<file path="config.mk">
export PLATFORM = asap7
export DESIGN_NAME = dmem_ctrl_flat
export DESIGN_NICKNAME = d
export VERILOG_FILES = /design/src/rtl/mips_pkg.sv /design/src/rtl/dmem_ctrl_if.sv /design/src/rtl/dmem_lane.sv /design/src/rtl/dmem_ctrl.sv /design/src/flat_wrapper.sv
export SDC_FILE = /design/constraint.sdc
export NUM_CORES = 1
export LEC_CHECK = 0
export BUFFER_PORTS_ARGS = -buffer_cell BUFx4_ASAP7_75t_R
export CORE_ASPECT_RATIO = 1.4
export CORE_MARGIN = 0.5
export CORE_UTILIZATION = 25
export CORNER = BC
export CTS_CLUSTER_DIAMETER = 20
export DETAILED_ROUTE_END_ITERATION = 8
export PLACE_DENSITY_LB_ADDON = 0.1
export SLEW_MARGIN = 5
export SYNTH_ARGS = -nofsm -noshare
export SYNTH_HDL_FRONTEND = slang
export SYNTH_SLANG_ARGS = --single-unit
</file>
<file path="constraint.sdc">
# times in ps, capacitances in fF
create_clock -name clk -period 220 [get_ports clk]
set_clock_uncertainty 10 [all_clocks]
set_input_delay 0 -clock clk [delete_from_list [all_inputs] [get_ports clk]]
set_output_delay 0 -clock clk [all_outputs]
set_load 5 [all_outputs]
</file>
<file path="src/rtl/mips_pkg.sv">
// rtl/mips_pkg.sv - shared MIPS pipeline types for the data-memory controller
package mips_pkg;

  localparam logic [1:0] MEM_BYTE = 2'b00;
  localparam logic [1:0] MEM_HALF = 2'b01;
  localparam logic [1:0] MEM_WORD = 2'b10;

  typedef enum logic [1:0] {
    DMEM_IDLE = 2'd0,
    DMEM_BUSY = 2'd1,
    DMEM_DONE = 2'd2
  } dmem_state_t;

  // Size 11 falls into the word arm, matching how the lanes treat it.
  function automatic logic dmem_misaligned(input logic [1:0] size, input logic [1:0] addr_lo);
    case (size)
      MEM_BYTE: return 1'b0;
      MEM_HALF: return addr_lo[0];
      default:  return addr_lo != 2'b00;
    endcase
  endfunction

endpackage

</file>
<file path="src/rtl/dmem_ctrl_if.sv">
// rtl/dmem_ctrl_if.sv - request/acknowledge data-bus interface between dmem_ctrl and memory
interface dmem_ctrl_if #(
  parameter int ADDR_W = 32
);
  logic              bus_req;
  logic              bus_we;
  logic [ADDR_W-1:0] bus_addr;
  logic [3:0]        bus_be;
  logic [31:0]       bus_wdata;
  logic              bus_ack;
  logic [31:0]       bus_rdata;

  modport master (
    output bus_req, bus_we, bus_addr, bus_be, bus_wdata,
    input  bus_ack, bus_rdata
  );

  modport slave (
    input  bus_req, bus_we, bus_addr, bus_be, bus_wdata,
    output bus_ack, bus_rdata
  );
endinterface

</file>
<file path="src/rtl/dmem_lane.sv">
// rtl/dmem_lane.sv - combinational byte-lane steering: enables, store replication, load extension
module dmem_lane
  import mips_pkg::*;
(
  input  logic [1:0]  size,
  input  logic [1:0]  addr_lo,
  input  logic        is_unsigned,
  input  logic [31:0] wdata,
  input  logic [31:0] rword,
  output logic [3:0]  be,
  output logic [31:0] wdata_rep,
  output logic [31:0] rdata_ext
);
  logic [1:0]  off;
  logic [31:0] shifted;

  always_comb begin
    off       = 2'b00;
    be        = 4'b1111;
    wdata_rep = wdata;
    case (size)
      MEM_BYTE: begin
        off       = addr_lo;
        be        = 4'b0001 << addr_lo;
        wdata_rep = {4{wdata[7:0]}};
      end
      MEM_HALF: begin
        // Halves are forced to 2-byte alignment; addr_lo[0] never moves the lane.
        off       = {addr_lo[1], 1'b0};
        be        = addr_lo[1] ? 4'b1100 : 4'b0011;
        wdata_rep = {2{wdata[15:0]}};
      end
      default: ;
    endcase

    shifted = rword >> {off, 3'b000};
    case (size)
      MEM_BYTE: rdata_ext = is_unsigned ? {24'd0, shifted[7:0]}  : {{24{shifted[7]}}, shifted[7:0]};
      MEM_HALF: rdata_ext = is_unsigned ? {16'd0, shifted[15:0]} : {{16{shifted[15]}}, shifted[15:0]};
      default:  rdata_ext = shifted;
    endcase
  end
endmodule

</file>
<file path="src/rtl/dmem_ctrl.sv">
// rtl/dmem_ctrl.sv - MEM-stage load/store bus controller; DMEM_ALIGN_CHECK_EN traps misaligned half/word accesses
module dmem_ctrl
  import mips_pkg::*;
#(
  parameter int ADDR_W = 32
) (
  input  logic              clk,
  input  logic              rst_n,
  input  logic              mem_read_MEM,
  input  logic              mem_write_MEM,
  input  logic [1:0]        mem_size_MEM,
  input  logic              mem_unsigned_MEM,
  input  logic [ADDR_W-1:0] addr_MEM,
  input  logic [31:0]       wdata_MEM,
  output logic [31:0]       rdata_MEM,
  output logic              mem_stall_MEM,
  output logic              misalign_MEM,
  dmem_ctrl_if.master       bus
);
  dmem_state_t       state;
  logic              req_q;
  logic              we_q;
  logic [ADDR_W-1:0] addr_q;
  logic [3:0]        be_q;
  logic [31:0]       wdata_q;
  logic [3:0]        lane_be;
  logic [31:0]       lane_wdata;
  logic [31:0]       lane_rdata;
  logic              acc;

  assign acc           = mem_read_MEM | mem_write_MEM;
  assign mem_stall_MEM = acc & (state != DMEM_DONE);

  assign bus.bus_req   = req_q;
  assign bus.bus_we    = we_q;
  assign bus.bus_addr  = addr_q;
  assign bus.bus_be    = be_q;
  assign bus.bus_wdata = wdata_q;

  // MEM inputs are frozen while stalled, so one lane instance serves both issue and ack.
  dmem_lane u_lane (
    .size        (mem_size_MEM),
    .addr_lo     (addr_MEM[1:0]),
    .is_unsigned (mem_unsigned_MEM),
    .wdata       (wdata_MEM),
    .rword       (bus.bus_rdata),
    .be          (lane_be),
    .wdata_rep   (lane_wdata),
    .rdata_ext   (lane_rdata)
  );

`ifdef DMEM_ALIGN_CHECK_EN
  logic misalign_q;
  assign misalign_MEM = misalign_q;
`else
  assign misalign_MEM = 1'b0;
`endif

  always_ff @(posedge clk or negedge rst_n) begin
    if (!rst_n) begin
      state     <= DMEM_IDLE;
      req_q     <= 1'b0;
      we_q      <= 1'b0;
      addr_q    <= '0;
      be_q      <= 4'b0000;
      wdata_q   <= 32'd0;
      rdata_MEM <= 32'd0;
`ifdef DMEM_ALIGN_CHECK_EN
      misalign_q <= 1'b0;
`endif
    end else begin
      case (state)
        DMEM_IDLE: begin
          if (acc) begin
`ifdef DMEM_ALIGN_CHECK_EN
            if (dmem_misaligned(mem_size_MEM, addr_MEM[1:0])) begin
              state      <= DMEM_DONE;
              misalign_q <= 1'b1;
            end else
`endif
            begin
              state   <= DMEM_BUSY;
              req_q   <= 1'b1;
              we_q    <= mem_write_MEM;
              addr_q  <= {addr_MEM[ADDR_W-1:2], 2'b00};
              be_q    <= lane_be;
              wdata_q <= lane_wdata;
            end
          end
        end
        DMEM_BUSY: begin
          if (bus.bus_ack) begin
            state <= DMEM_DONE;
            req_q <= 1'b0;
            if (!we_q) rdata_MEM <= lane_rdata;
          end
        end
        DMEM_DONE: begin
          state <= DMEM_IDLE;
`ifdef DMEM_ALIGN_CHECK_EN
          misalign_q <= 1'b0;
`endif
        end
        default: state <= DMEM_IDLE;
      endcase
    end
  end
endmodule

</file>
<file path="src/flat_wrapper.sv">
// flat-port wrapper written by rule: the top's interface ports become plain ports
module dmem_ctrl_flat import mips_pkg::*;
#(
  parameter int ADDR_W = 32
)
  (clk, rst_n, mem_read_MEM, mem_write_MEM, mem_size_MEM, mem_unsigned_MEM, addr_MEM, wdata_MEM, rdata_MEM, mem_stall_MEM, misalign_MEM, bus_bus_req, bus_bus_we, bus_bus_addr, bus_bus_be, bus_bus_wdata, bus_bus_ack, bus_bus_rdata);
  dmem_ctrl_if #(.ADDR_W(ADDR_W)) bus_i ();
  input  logic clk;
  input  logic rst_n;
  input  logic mem_read_MEM;
  input  logic mem_write_MEM;
  input  logic [1:0] mem_size_MEM;
  input  logic mem_unsigned_MEM;
  input  logic [ADDR_W-1:0] addr_MEM;
  input  logic [31:0] wdata_MEM;
  output logic [31:0] rdata_MEM;
  output logic mem_stall_MEM;
  output logic misalign_MEM;
  output wire logic [$bits(bus_i.bus_req)-1:0] bus_bus_req;
  output wire logic [$bits(bus_i.bus_we)-1:0] bus_bus_we;
  output wire logic [$bits(bus_i.bus_addr)-1:0] bus_bus_addr;
  output wire logic [$bits(bus_i.bus_be)-1:0] bus_bus_be;
  output wire logic [$bits(bus_i.bus_wdata)-1:0] bus_bus_wdata;
  input wire logic [$bits(bus_i.bus_ack)-1:0] bus_bus_ack;
  input wire logic [$bits(bus_i.bus_rdata)-1:0] bus_bus_rdata;
  assign bus_bus_req = bus_i.bus_req;
  assign bus_bus_we = bus_i.bus_we;
  assign bus_bus_addr = bus_i.bus_addr;
  assign bus_bus_be = bus_i.bus_be;
  assign bus_bus_wdata = bus_i.bus_wdata;
  assign bus_i.bus_ack = bus_bus_ack;
  assign bus_i.bus_rdata = bus_bus_rdata;
  dmem_ctrl #(.ADDR_W(ADDR_W)) u_core (.clk(clk), .rst_n(rst_n), .mem_read_MEM(mem_read_MEM), .mem_write_MEM(mem_write_MEM), .mem_size_MEM(mem_size_MEM), .mem_unsigned_MEM(mem_unsigned_MEM), .addr_MEM(addr_MEM), .wdata_MEM(wdata_MEM), .rdata_MEM(rdata_MEM), .mem_stall_MEM(mem_stall_MEM), .misalign_MEM(misalign_MEM), .bus(bus_i));
endmodule
</file>
==> results of run 1 <==
-- cells in the final DEF (no fill, tap or decap), types with 5 or more instances in the layout --
cell	instances
OR3x1	8
OA211x2	23
BUFx3	18
OA22x2	26
TIEHIx1	102
BUFx4	213
AO221x1	31
AND3x1	28
AOI211x1	14
AO21x1	48
AND2x2	50
AOI21x1	16
NAND2x1	19
OA21x2	5
DFFASRHQNx1	102
BUFx6f	6
OAI21x1	10
INVx1	112
BUFx2	360
AND4x1	7
-- cell type report --
cell class | instances | share of cell area [%]
Clock inverter | 5 | 0.498
Clock buffer | 11 | 0.964
Multi-Input combinational cell | 303 | 24.1
Sequential cell | 102 | 28.1
Tie cell | 105 | 3.34
Timing Repair Buffer | 588 | 36.0
Tap cell | 156 | 3.30
Inverter | 116 | 3.73
-- registers in the layout (all words and copies together) (netlist names) --
signal / count
u_core.bus.bus_req: 1
u_core.bus.bus_we: 1
u_core.rdata_MEM: 32
u_core.bus.bus_be: 4
u_core.bus.bus_wdata: 32
u_core.bus.bus_addr: 30
u_core.state: 2
-- routing by layer --
layer	vias to the layer above	track usage (%)	wire length (um)
M1	3127	-	-
M5	0	2.61	73
M2	4417	18.8	1000
M6	0	0	0
M4	81	2.75	205
M3	412	19.7	1460
M7	-	0	0
-- timing repair --
| action | CTS | global route |
|---|---|---|
| setup buffers | 0 | 2 |
| hold buffers | 209 | 151 |
| endpoints found under the hold margin | 204 | 59 |
| setup endpoints to repair | 0 | 15 |
-- worst max-delay path: stages (launching register included) --
cell	delay [ps]
DFFASRHQNx1	54
AND2x2	24
OA21x2	17
BUFx3	24
OA211x2	32
BUFx2	14
AOI21x1	8
BUFx2	14
-- logic make-up after synthesis --
logic type             count (synthesis)
and+or+nand+nor                      123
other                                  2
DFF                                  102
buffers and inverters                163
AOI/OAI and AO/OA                    180
-- metrics by stage --
stage          instances  instance area (um^2)
2_1_floorplan        673                  85.5
3_3_place_gp        1008                   109
3_5_place_dp        1008                   109
4_1_cts             1233                   127
5_1_grt             1386                   138
6_report            1386                   138
-- where the power goes --
group	internal [W]	switching, W	total, W	leakage [nW]
clock network	0.000166	0.000262	0.000428	1.43
logic	0.00147	0.00144	0.00291	56.4
registers	0.00122	0.000163	0.00139	12.0
total	0.00286	0.00186	0.00473	69.8
-- path summary, 6_finish.rpt --
| kind | to | cells past startpoint |
|---|---|---|
| max in group asynchronous | u_core.rdata_MEM[23]$_DFFE_PN0P_ | 6 |
| max | u_core.bus.bus_wdata[20]$_DFFE_PN0P_ | 7 |
| min reg2reg | u_core.bus.bus_req$_DFFE_PN0P_ | 1 |
| min in group asynchronous | u_core.bus.bus_addr[25]$_DFFE_PN0P_ | 5 |
| max reg2reg | u_core.bus.bus_wdata[20]$_DFFE_PN0P_ | 7 |
| min | u_core.bus.bus_wdata[14]$_DFFE_PN0P_ | 6 |
==> impl_metrics.toml, run 1 <==
[outcome]
run_status = "complete, no violations"

[setup_path]
start_kind = "flip-flop"
arrival_ps = 242
cp_max_fo = 19
crit_type = "flip-flop to flip-flop"
regToRegSetupSlack_ps = 8
crit_start = "u_core.state[1]$_DFFE_PN0P_"
cp-end-kind = "flip-flop"
r2r-start = "u_core.state[1]$_DFFE_PN0P_"
crit_required_ps = 250

[yosys]
synthCells = 570
synth_top_area_share_pct = 47.8
synthFlopType = "DFFASRHQNx1"
synth-xor-area-share_pct = 0
synthSimpleGateAreaFrac_pct = 13.7
yosysTopAreaCell = "DFFASRHQNx1"
synth_area_leaders = "DFFASRHQNx1, INVx1, AO221x1"
ys_seq_area_share_pct = 47.8
ys_warn_count = 1
synth_fa_ha_area_share_pct = 0
synth.most_common_cell = "INVx1"
ys_seq_elements = 102
synth_comb_area_leader = "compound AO/OA/AOI/OAI gates"
synth_compound_area_share_pct = 27.3
synth_cell_type_count = 34
synth_area_per_cell_um2 = 0.142
syn-cell-area_um2 = 80.9
synth.top_cells.by_count = "INVx1, DFFASRHQNx1, AND2x2"
synthArstFlopShare_pct = 100

[floorplanning]
fp.dieW_um = 16.2
die_h_um = 22.3
start_util_pct = 25.4
die_area_um2 = 361
pin_count = 208
fp.coreArea_um2 = 318
num_rows = 78

[place]
gp_congestion = 0.551
hpwl_um = 1940
place_ws_ps = 22.8
io_buffer_count = 204

[cells_and_area]
syn_to_final_growth_pct = 70.1
regArea_um2 = 38.7
fillerInstances = 1797
diodes = 0
multi_input_area_um2 = 33.2
fin_util_pct = 43.2
drive_above_1_share_pct = 58.5
finalNetCount = 1329

[clocking]
clock_sinks = 102
h-tree-depth = 3
cts_tree = "done"
clockBufferDepth = 2
insertion_delay_ps = 51
cts-resized-gates = 0
clk_pin_slew_ps = 23
cts_buffers = 9
cts-root-buf = "BUFx4"

[route]
ant_nets = 0
firstDrtPassIters = 4
dr.first_iter.drc_count = 166
drt-total-wl_um = 2740
drc = 0
dr_total_vias = 8037
vias_per_cell = 5.80
wl_per_cell_um = 1.98

[flow_run]
maxCapViolCount = 0

[pwr]
report.power.total_w = 0.00473
vdd_drop_max_mv = 11.0
powerDensity_mw_per_mm2 = 34300
p_leak_nw = 69.8

[global_routing]
globalRouteOverflowTotal = 0
grt_pass1_vias = 7076
grt_max_degree = 41
grt_pass1_wl_um = 4030
track_usage_pct = 9.05

[sta]
setup_viol = 0
slew_viol_final = 0
worstMarginPinSlew_ps = 153
maxSlewHeadroom_pct = 52.3
post-route-period-util_pct = 96.4
whs_ps = 0.808
fmax_ghz = 4.71
hold_violations = 0
layout_setup_ws_ps = 7.89
final.min_clock_period_ps = 212
rsz0062_at_grt = "false"
tns_ps = 0

[worst_hold_path]
hold_class = "input port to flip-flop"
hold_start = "wdata_MEM[6]"
No activity file was read; power rests on OpenSTA's default activity.
==> run 2, diff against run 1 <==
--- a/config.mk
+++ b/config.mk
@@ -6,6 +6,8 @@
 export NUM_CORES = 1
 export LEC_CHECK = 0
 export BUFFER_PORTS_ARGS = -buffer_cell BUFx4_ASAP7_75t_R
+export CELL_PAD_IN_SITES_DETAIL_PLACEMENT = 1
+export CELL_PAD_IN_SITES_GLOBAL_PLACEMENT = 1
 export CORE_ASPECT_RATIO = 1.4
 export CORE_MARGIN = 0.5
 export CORE_UTILIZATION = 25
@@ -13,6 +15,7 @@
 export CTS_CLUSTER_DIAMETER = 20
 export DETAILED_ROUTE_END_ITERATION = 8
 export PLACE_DENSITY_LB_ADDON = 0.1
+export RECOVER_POWER = 50
 export SLEW_MARGIN = 5
 export SYNTH_ARGS = -nofsm -noshare
 export SYNTH_HDL_FRONTEND = slang
==> run 2 against run 1 <==
First-iteration DRC count rose by 5.4%. Worst hold slack improved by 1.4 ps. Sequential power barely moved. Critical path depth did not move. Non-clock buffer count fell by 17. Final cell count fell by 1.2%. Combinational power barely moved. Final area fell by 1.0%. Die area did not move. Critical endpoint is now u_core.bus.bus_addr[15]$_DFFE_PN0P_. Largest power group unchanged.
==> impl_metrics.toml, run 2 (synthesized netlist as in run 1, its figures left out) <==
[pwr]
switching_share_pct = 39.4
p_leak_nw = 68.7
power_frac_seq_pct = 29.4
power.switching_w = 0.00186
vdd_drop_max_mv = 9.87
pwr-share-clk_pct = 9.2
power_frac_comb_pct = 61.3
p_int_w = 0.00286
powerDensity_mw_per_mm2 = 34600

[setup_path]
crit_slowest_cell = "DFFASRHQNx1"
start_kind = "flip-flop"
arrival_ps = 240
path_delay_family = "flip-flops"
r2r_cells = 7
cp.buffers_inverters = 3
crit_type = "flip-flop to flip-flop"
crit_required_ps = 249
slowest_delay_ps = 51
path_depth = 7
crit_end = "u_core.bus.bus_addr[15]$_DFFE_PN0P_"
cp_max_fo = 45
cp-end-kind = "flip-flop"
critical_path.cell_chain = "AND2x2 -> OA21x2 -> BUFx6f -> AND2x2 -> BUFx2 -> AO21x1 -> BUFx2"
crit_start = "u_core.state[0]$_DFFE_PN0P_"
r2r-end = "u_core.bus.bus_addr[15]$_DFFE_PN0P_"
regToRegSetupSlack_ps = 9
r2r-start = "u_core.state[0]$_DFFE_PN0P_"

[cells_and_area]
drive_above_1_share_pct = 57.8
mostFrequentLayoutCells = "BUFx2, BUFx4, INVx1, DFFASRHQNx1, TIEHIx1"
fin_area_um2 = 136
regArea_um2 = 38.7
final_cells = 1369
final_common_cell = "BUFx2"
finalNetCount = 1312
syn_to_final_growth_pct = 68.3
multi_input_area_um2 = 33.2
diodes = 0
fillerInstances = 2176

[sta]
slew_viol_final = 0
hold_violations = 0
final.min_clock_period_ps = 211
post-route-period-util_pct = 96.1
maxSlewHeadroom_pct = 56.9
rsz0062_at_grt = "false"
setup_viol = 0
tns_ps = 0
fmax_ghz = 4.73
worstMarginPinSlew_ps = 138

[global_routing]
grt_pass1_vias = 7396
grt_max_degree = 46
grt_pass1_wl_um = 4100
globalRouteOverflowTotal = 0
track_usage_pct = 9.15

[place]
hpwl_um = 1920
placed_cell_area_um2 = 109
place_inst = 1004
gp_congestion = 0.547
io_buffer_count = 204

[floorplanning]
num_rows = 78
die_h_um = 22.3
pin_count = 208
start_util_pct = 25.4
fp.coreArea_um2 = 318
fp.dieW_um = 16.2
die_area_um2 = 361

[clocking]
clockBufferDepth = 2
clk_pin_slew_ps = 22
clock_sinks = 102
cts-root-buf = "BUFx4"
insertion_delay_ps = 51
h-tree-depth = 3
cts-resized-gates = 0
cts_buffers = 9
cts_tree = "done"

[route]
firstDrtPassIters = 6
vias_per_cell = 5.89
dr_total_vias = 8069
drt-total-wl_um = 2820
wl_per_cell_um = 2.06
drc = 0
ant_nets = 0
dr.first_iter.drc_count = 175

[flow_run]
maxCapViolCount = 0

[worst_hold_path]
hold_class = "input port to flip-flop"

[outcome]
run_status = "complete, no violations"
[run 2: tightest hold or removal path, stage by stage]
cell and delay (ps):
BUFx2 10, BUFx4 22, BUFx2 17, AND2x2 18, OAI22x1 8
[run 2: power groups by stage]
stage               Sequential [W]  Combinational [W]  Clock (W)
floorplan                  0.00139            0.00162          0
global placement           0.00141            0.00245          0
detailed placement         0.00141            0.00245          0
CTS                        0.00139            0.00277   0.000447
global route               0.00141            0.00300   0.000469
finish                     0.00139            0.00289   0.000435
[run 2: timing repair]
action	CTS	global route
hold buffers	205	142
endpoints found under the setup margin	0	28
endpoints found under the hold margin	204	60
setup buffers	0	2
[run 2: cell type report]
type	count	share of cell area (%)
repair buffers	571	35.3
flip-flops and latches	102	28.4
multi-input cells	303	24.4
inverters	116	3.76
tie cells	105	3.37
well taps	156	3.34
clock buffers	13	1.16
clock inverters	3	0.364
[run 2: worst min path at each step]
stage	end	slack (ps)	startpoint	depth (start not counted)
2_1_floorplan	u_core.bus.bus_addr[10]$_DFFE_PN0P_	-27	rst_n	0
3_3_place_gp	u_core.bus.bus_addr[30]$_DFFE_PN0P_	0.7	rst_n	1
3_5_place_dp	u_core.bus.bus_addr[30]$_DFFE_PN0P_	2	rst_n	1
4_1_cts	u_core.bus.bus_wdata[23]$_DFFE_PN0P_	-34	wdata_MEM[23]	4
5_1_grt	u_core.rdata_MEM[7]$_DFFE_PN0P_	0.3	mem_size_MEM[0]	4
6_report	u_core.bus.bus_be[1]$_DFFE_PN0P_	2	addr_MEM[1]	5
[run 2: routing by layer]
layer / part of all wire [%] / track usage (%) / routed length, um / up-vias
M3: 56 / 20.8 / 1570 / 439
M6: 0 / 0 / 0 / 0
M4: 7.0 / 2.29 / 196 / 91
M5: 2.7 / 2.61 / 77 / 0
M2: 35 / 18.3 / 978 / 4446
M7: 0 / 0 / 0 / -
M1: - / - / - / 3093
[run 2: metrics by stage]
step	utilization, %	hold slack [ps]	power (W)	setup WS (ps)
finish	42.8	2.22	0.00471	8.59
global route	42.8	0.283	0.00488	2.43
CTS	39.5	-34.2	0.00461	2.71
detailed placement	34.2	1.61	0.00387	22.9
global placement	34.2	0.736	0.00386	26.0
floorplan	-	-26.9	0.00301	32.4
==> run 3, diff against run 2 <==
==> constraint.sdc (replaced) <==
# times in ps, capacitances in fF
create_clock -name clk -period 170 [get_ports clk]
set_clock_uncertainty 10 [all_clocks]
set_input_delay 0 -clock clk [delete_from_list [all_inputs] [get_ports clk]]
set_output_delay 0 -clock clk [all_outputs]
set_load 5 [all_outputs]
==> run 3 against run 2 <==
The run now ends with setup timing unresolved. Core utilization up 1.6 points. Largest power group unchanged. Clock power up 26%. Non-clock buffer count is 20 higher. Register-to-register slack worse by 23 ps.
==> impl_metrics.toml, run 3 (synthesized netlist as in run 1, its figures left out) <==
[route]
ant_nets = 0
vias_per_cell = 5.92
wl_per_cell_um = 2.13
firstDrtPassIters = 4
dr.first_iter.drc_count = 187
dr_total_vias = 8222
drt-total-wl_um = 2960
drc = 0

[sta]
maxSlewHeadroom_pct = 57.0
rsz0062_at_grt = "true"
setup_viol = 83
post-route-period-util_pct = 108
final.min_clock_period_ps = 184
fmax_ghz = 5.44
layout_setup_ws_ps = -14.0
slew_viol_final = 0
worstMarginPinSlew_ps = 138
tns_ps = -738
whs_ps = 2.16
hold_violations = 0

[flow_run]
maxCapViolCount = 0

[setup_path]
path_delay_family = "simple AND/OR/NAND/NOR gates"
r2r_cells = 6
cp_max_fo = 7
crit_slowest_cell = "DFFASRHQNx1"
regToRegSetupSlack_ps = -14
crit_required_ps = 209
arrival_ps = 223
r2r-start = "u_core.state[1]$_DFFE_PN0P_"
critical_path.cell_chain = "BUFx3 -> AND3x4 -> NAND2x2 -> OR3x2 -> BUFx6f -> OA22x2"
r2r-end = "u_core.rdata_MEM[12]$_DFFE_PN0P_"
start_kind = "flip-flop"
cp.buffers_inverters = 2
slowest_delay_ps = 48
crit_type = "flip-flop to flip-flop"
cp-end-kind = "flip-flop"

[clocking]
insertion_delay_ps = 52
cts-root-buf = "BUFx4"
cts_buffers = 9
cts_tree = "done"
clk_pin_slew_ps = 24
clockBufferDepth = 2
h-tree-depth = 3
clock_sinks = 102

[floorplanning]
pin_count = 208
die_area_um2 = 361
die_h_um = 22.3
start_util_pct = 25.4
num_rows = 78
fp.dieW_um = 16.2
fp.coreArea_um2 = 318

[global_routing]
grt_max_degree = 40
globalRouteOverflowTotal = 0
grt_pass1_vias = 7655
track_usage_pct = 9.20
grt_pass1_wl_um = 4150

[pwr]
p_leak_nw = 74.8
power_frac_seq_pct = 30.0
vdd_drop_max_mv = 14.1
switching_share_pct = 40.2
report.power.total_w = 0.00599
powerDensity_mw_per_mm2 = 42400
pwr-share-clk_pct = 9.1
p_int_w = 0.00358
power.switching_w = 0.00241
power_frac_comb_pct = 60.9

[place]
gp_congestion = 0.544
hpwl_um = 2040
io_buffer_count = 204
placed_cell_area_um2 = 113

[cells_and_area]
syn_to_final_growth_pct = 74.7
mostFrequentLayoutCells = "BUFx2, BUFx4, INVx1, DFFASRHQNx1, TIEHIx1"
fin_area_um2 = 141
diodes = 0
finalNetCount = 1332
fin_util_pct = 44.4
drive_above_1_share_pct = 58.6
final_common_cell = "BUFx2"

[outcome]
failed_checks = "setup timing"
run_status = "complete, but fails checks"

[worst_hold_path]
min_to = "u_core.rdata_MEM[7]$_DFFE_PN0P_"
hold_class = "input port to flip-flop"
hold_start = "bus_bus_rdata[15]"
hold_depth = 5
[run 3: changes by cell type in the layout (fill, tap and decap cells not counted), sizes merged]
| cell | delta |
|---|---|
| INV | +2 |
| BUF | +17 |
| CKINVDC | +1 |
[run 3: power groups by stage]
stage	clock network, W	logic, W	registers (W)
2_1_floorplan	0	0.00220	0.00180
3_3_place_gp	0	0.00335	0.00183
3_5_place_dp	0	0.00337	0.00183
4_1_cts	0.000560	0.00354	0.00180
5_1_grt	0.000589	0.00379	0.00182
6_report	0.000548	0.00365	0.00180
[run 3: per-layer routing]
metal / vias up / track usage (%) / wire, um
M7: - / 0 / 0
M6: 0 / 0 / 0
M5: 0 / 2.70 / 97
M4: 103 / 2.32 / 214
M3: 464 / 20.8 / 1640
M2: 4522 / 18.6 / 1000
M1: 3133 / - / -
[run 3: area by class of cell]
class                           instances  area, um^2
Fill cell                            2172         177
Sequential cell                       102        38.7
Timing Repair Buffer                  591        51.7
Clock inverter                          6        1.02
Tap cell                              156        4.55
Clock buffer                           10        1.15
Multi-Input combinational cell        303        34.6
Inverter                              116        5.13
Tie cell                              105        4.59
[run 3: how the worst max path moves through the flow]
stage / from / endpoint / cells past startpoint
global route: u_core.state[0]$_DFFE_PN0P_ / u_core.bus.bus_be[0]$_DFFE_PN0P_ / 6
finish: u_core.state[1]$_DFFE_PN0P_ / u_core.rdata_MEM[12]$_DFFE_PN0P_ / 6
floorplan: u_core.state[0]$_DFFE_PN0P_ / u_core.rdata_MEM[11]$_DFFE_PN0P_ / 7
CTS: u_core.state[1]$_DFFE_PN0P_ / u_core.bus.bus_wdata[15]$_DFFE_PN0P_ / 5
detailed placement: u_core.state[1]$_DFFE_PN0P_ / u_core.bus.bus_addr[2]$_DFFE_PN0P_ / 6
global placement: u_core.state[1]$_DFFE_PN0P_ / u_core.bus.bus_addr[2]$_DFFE_PN0P_ / 6
[run 3: worst min-delay path, delay by kind of cell]
family	cells	cell delay (ps)
AO/OA/AOI/OAI	3	42
AND/OR/NAND/NOR	1	20
buffers and inverters	1	16
[run 3: repair_timing]
item | 4_1_cts | 5_1_grt
gates resized for setup | 2 | 19
pin swaps | 1 | 5
gates cloned | 0 | 2
hold buffers | 212 | 119
setup endpoints to repair | 97 | 94
endpoints found under the hold margin | 204 | 79
setup buffers | 5 | 5
[run 3: per-stage QoR]
stage	std cells	setup slack [ps]
CTS	1264	-12.1
global route	1389	-17.6
finish	1389	-14.0
detailed placement	1031	-15.3
global placement	1031	-12.9
floorplan	673	-17.5
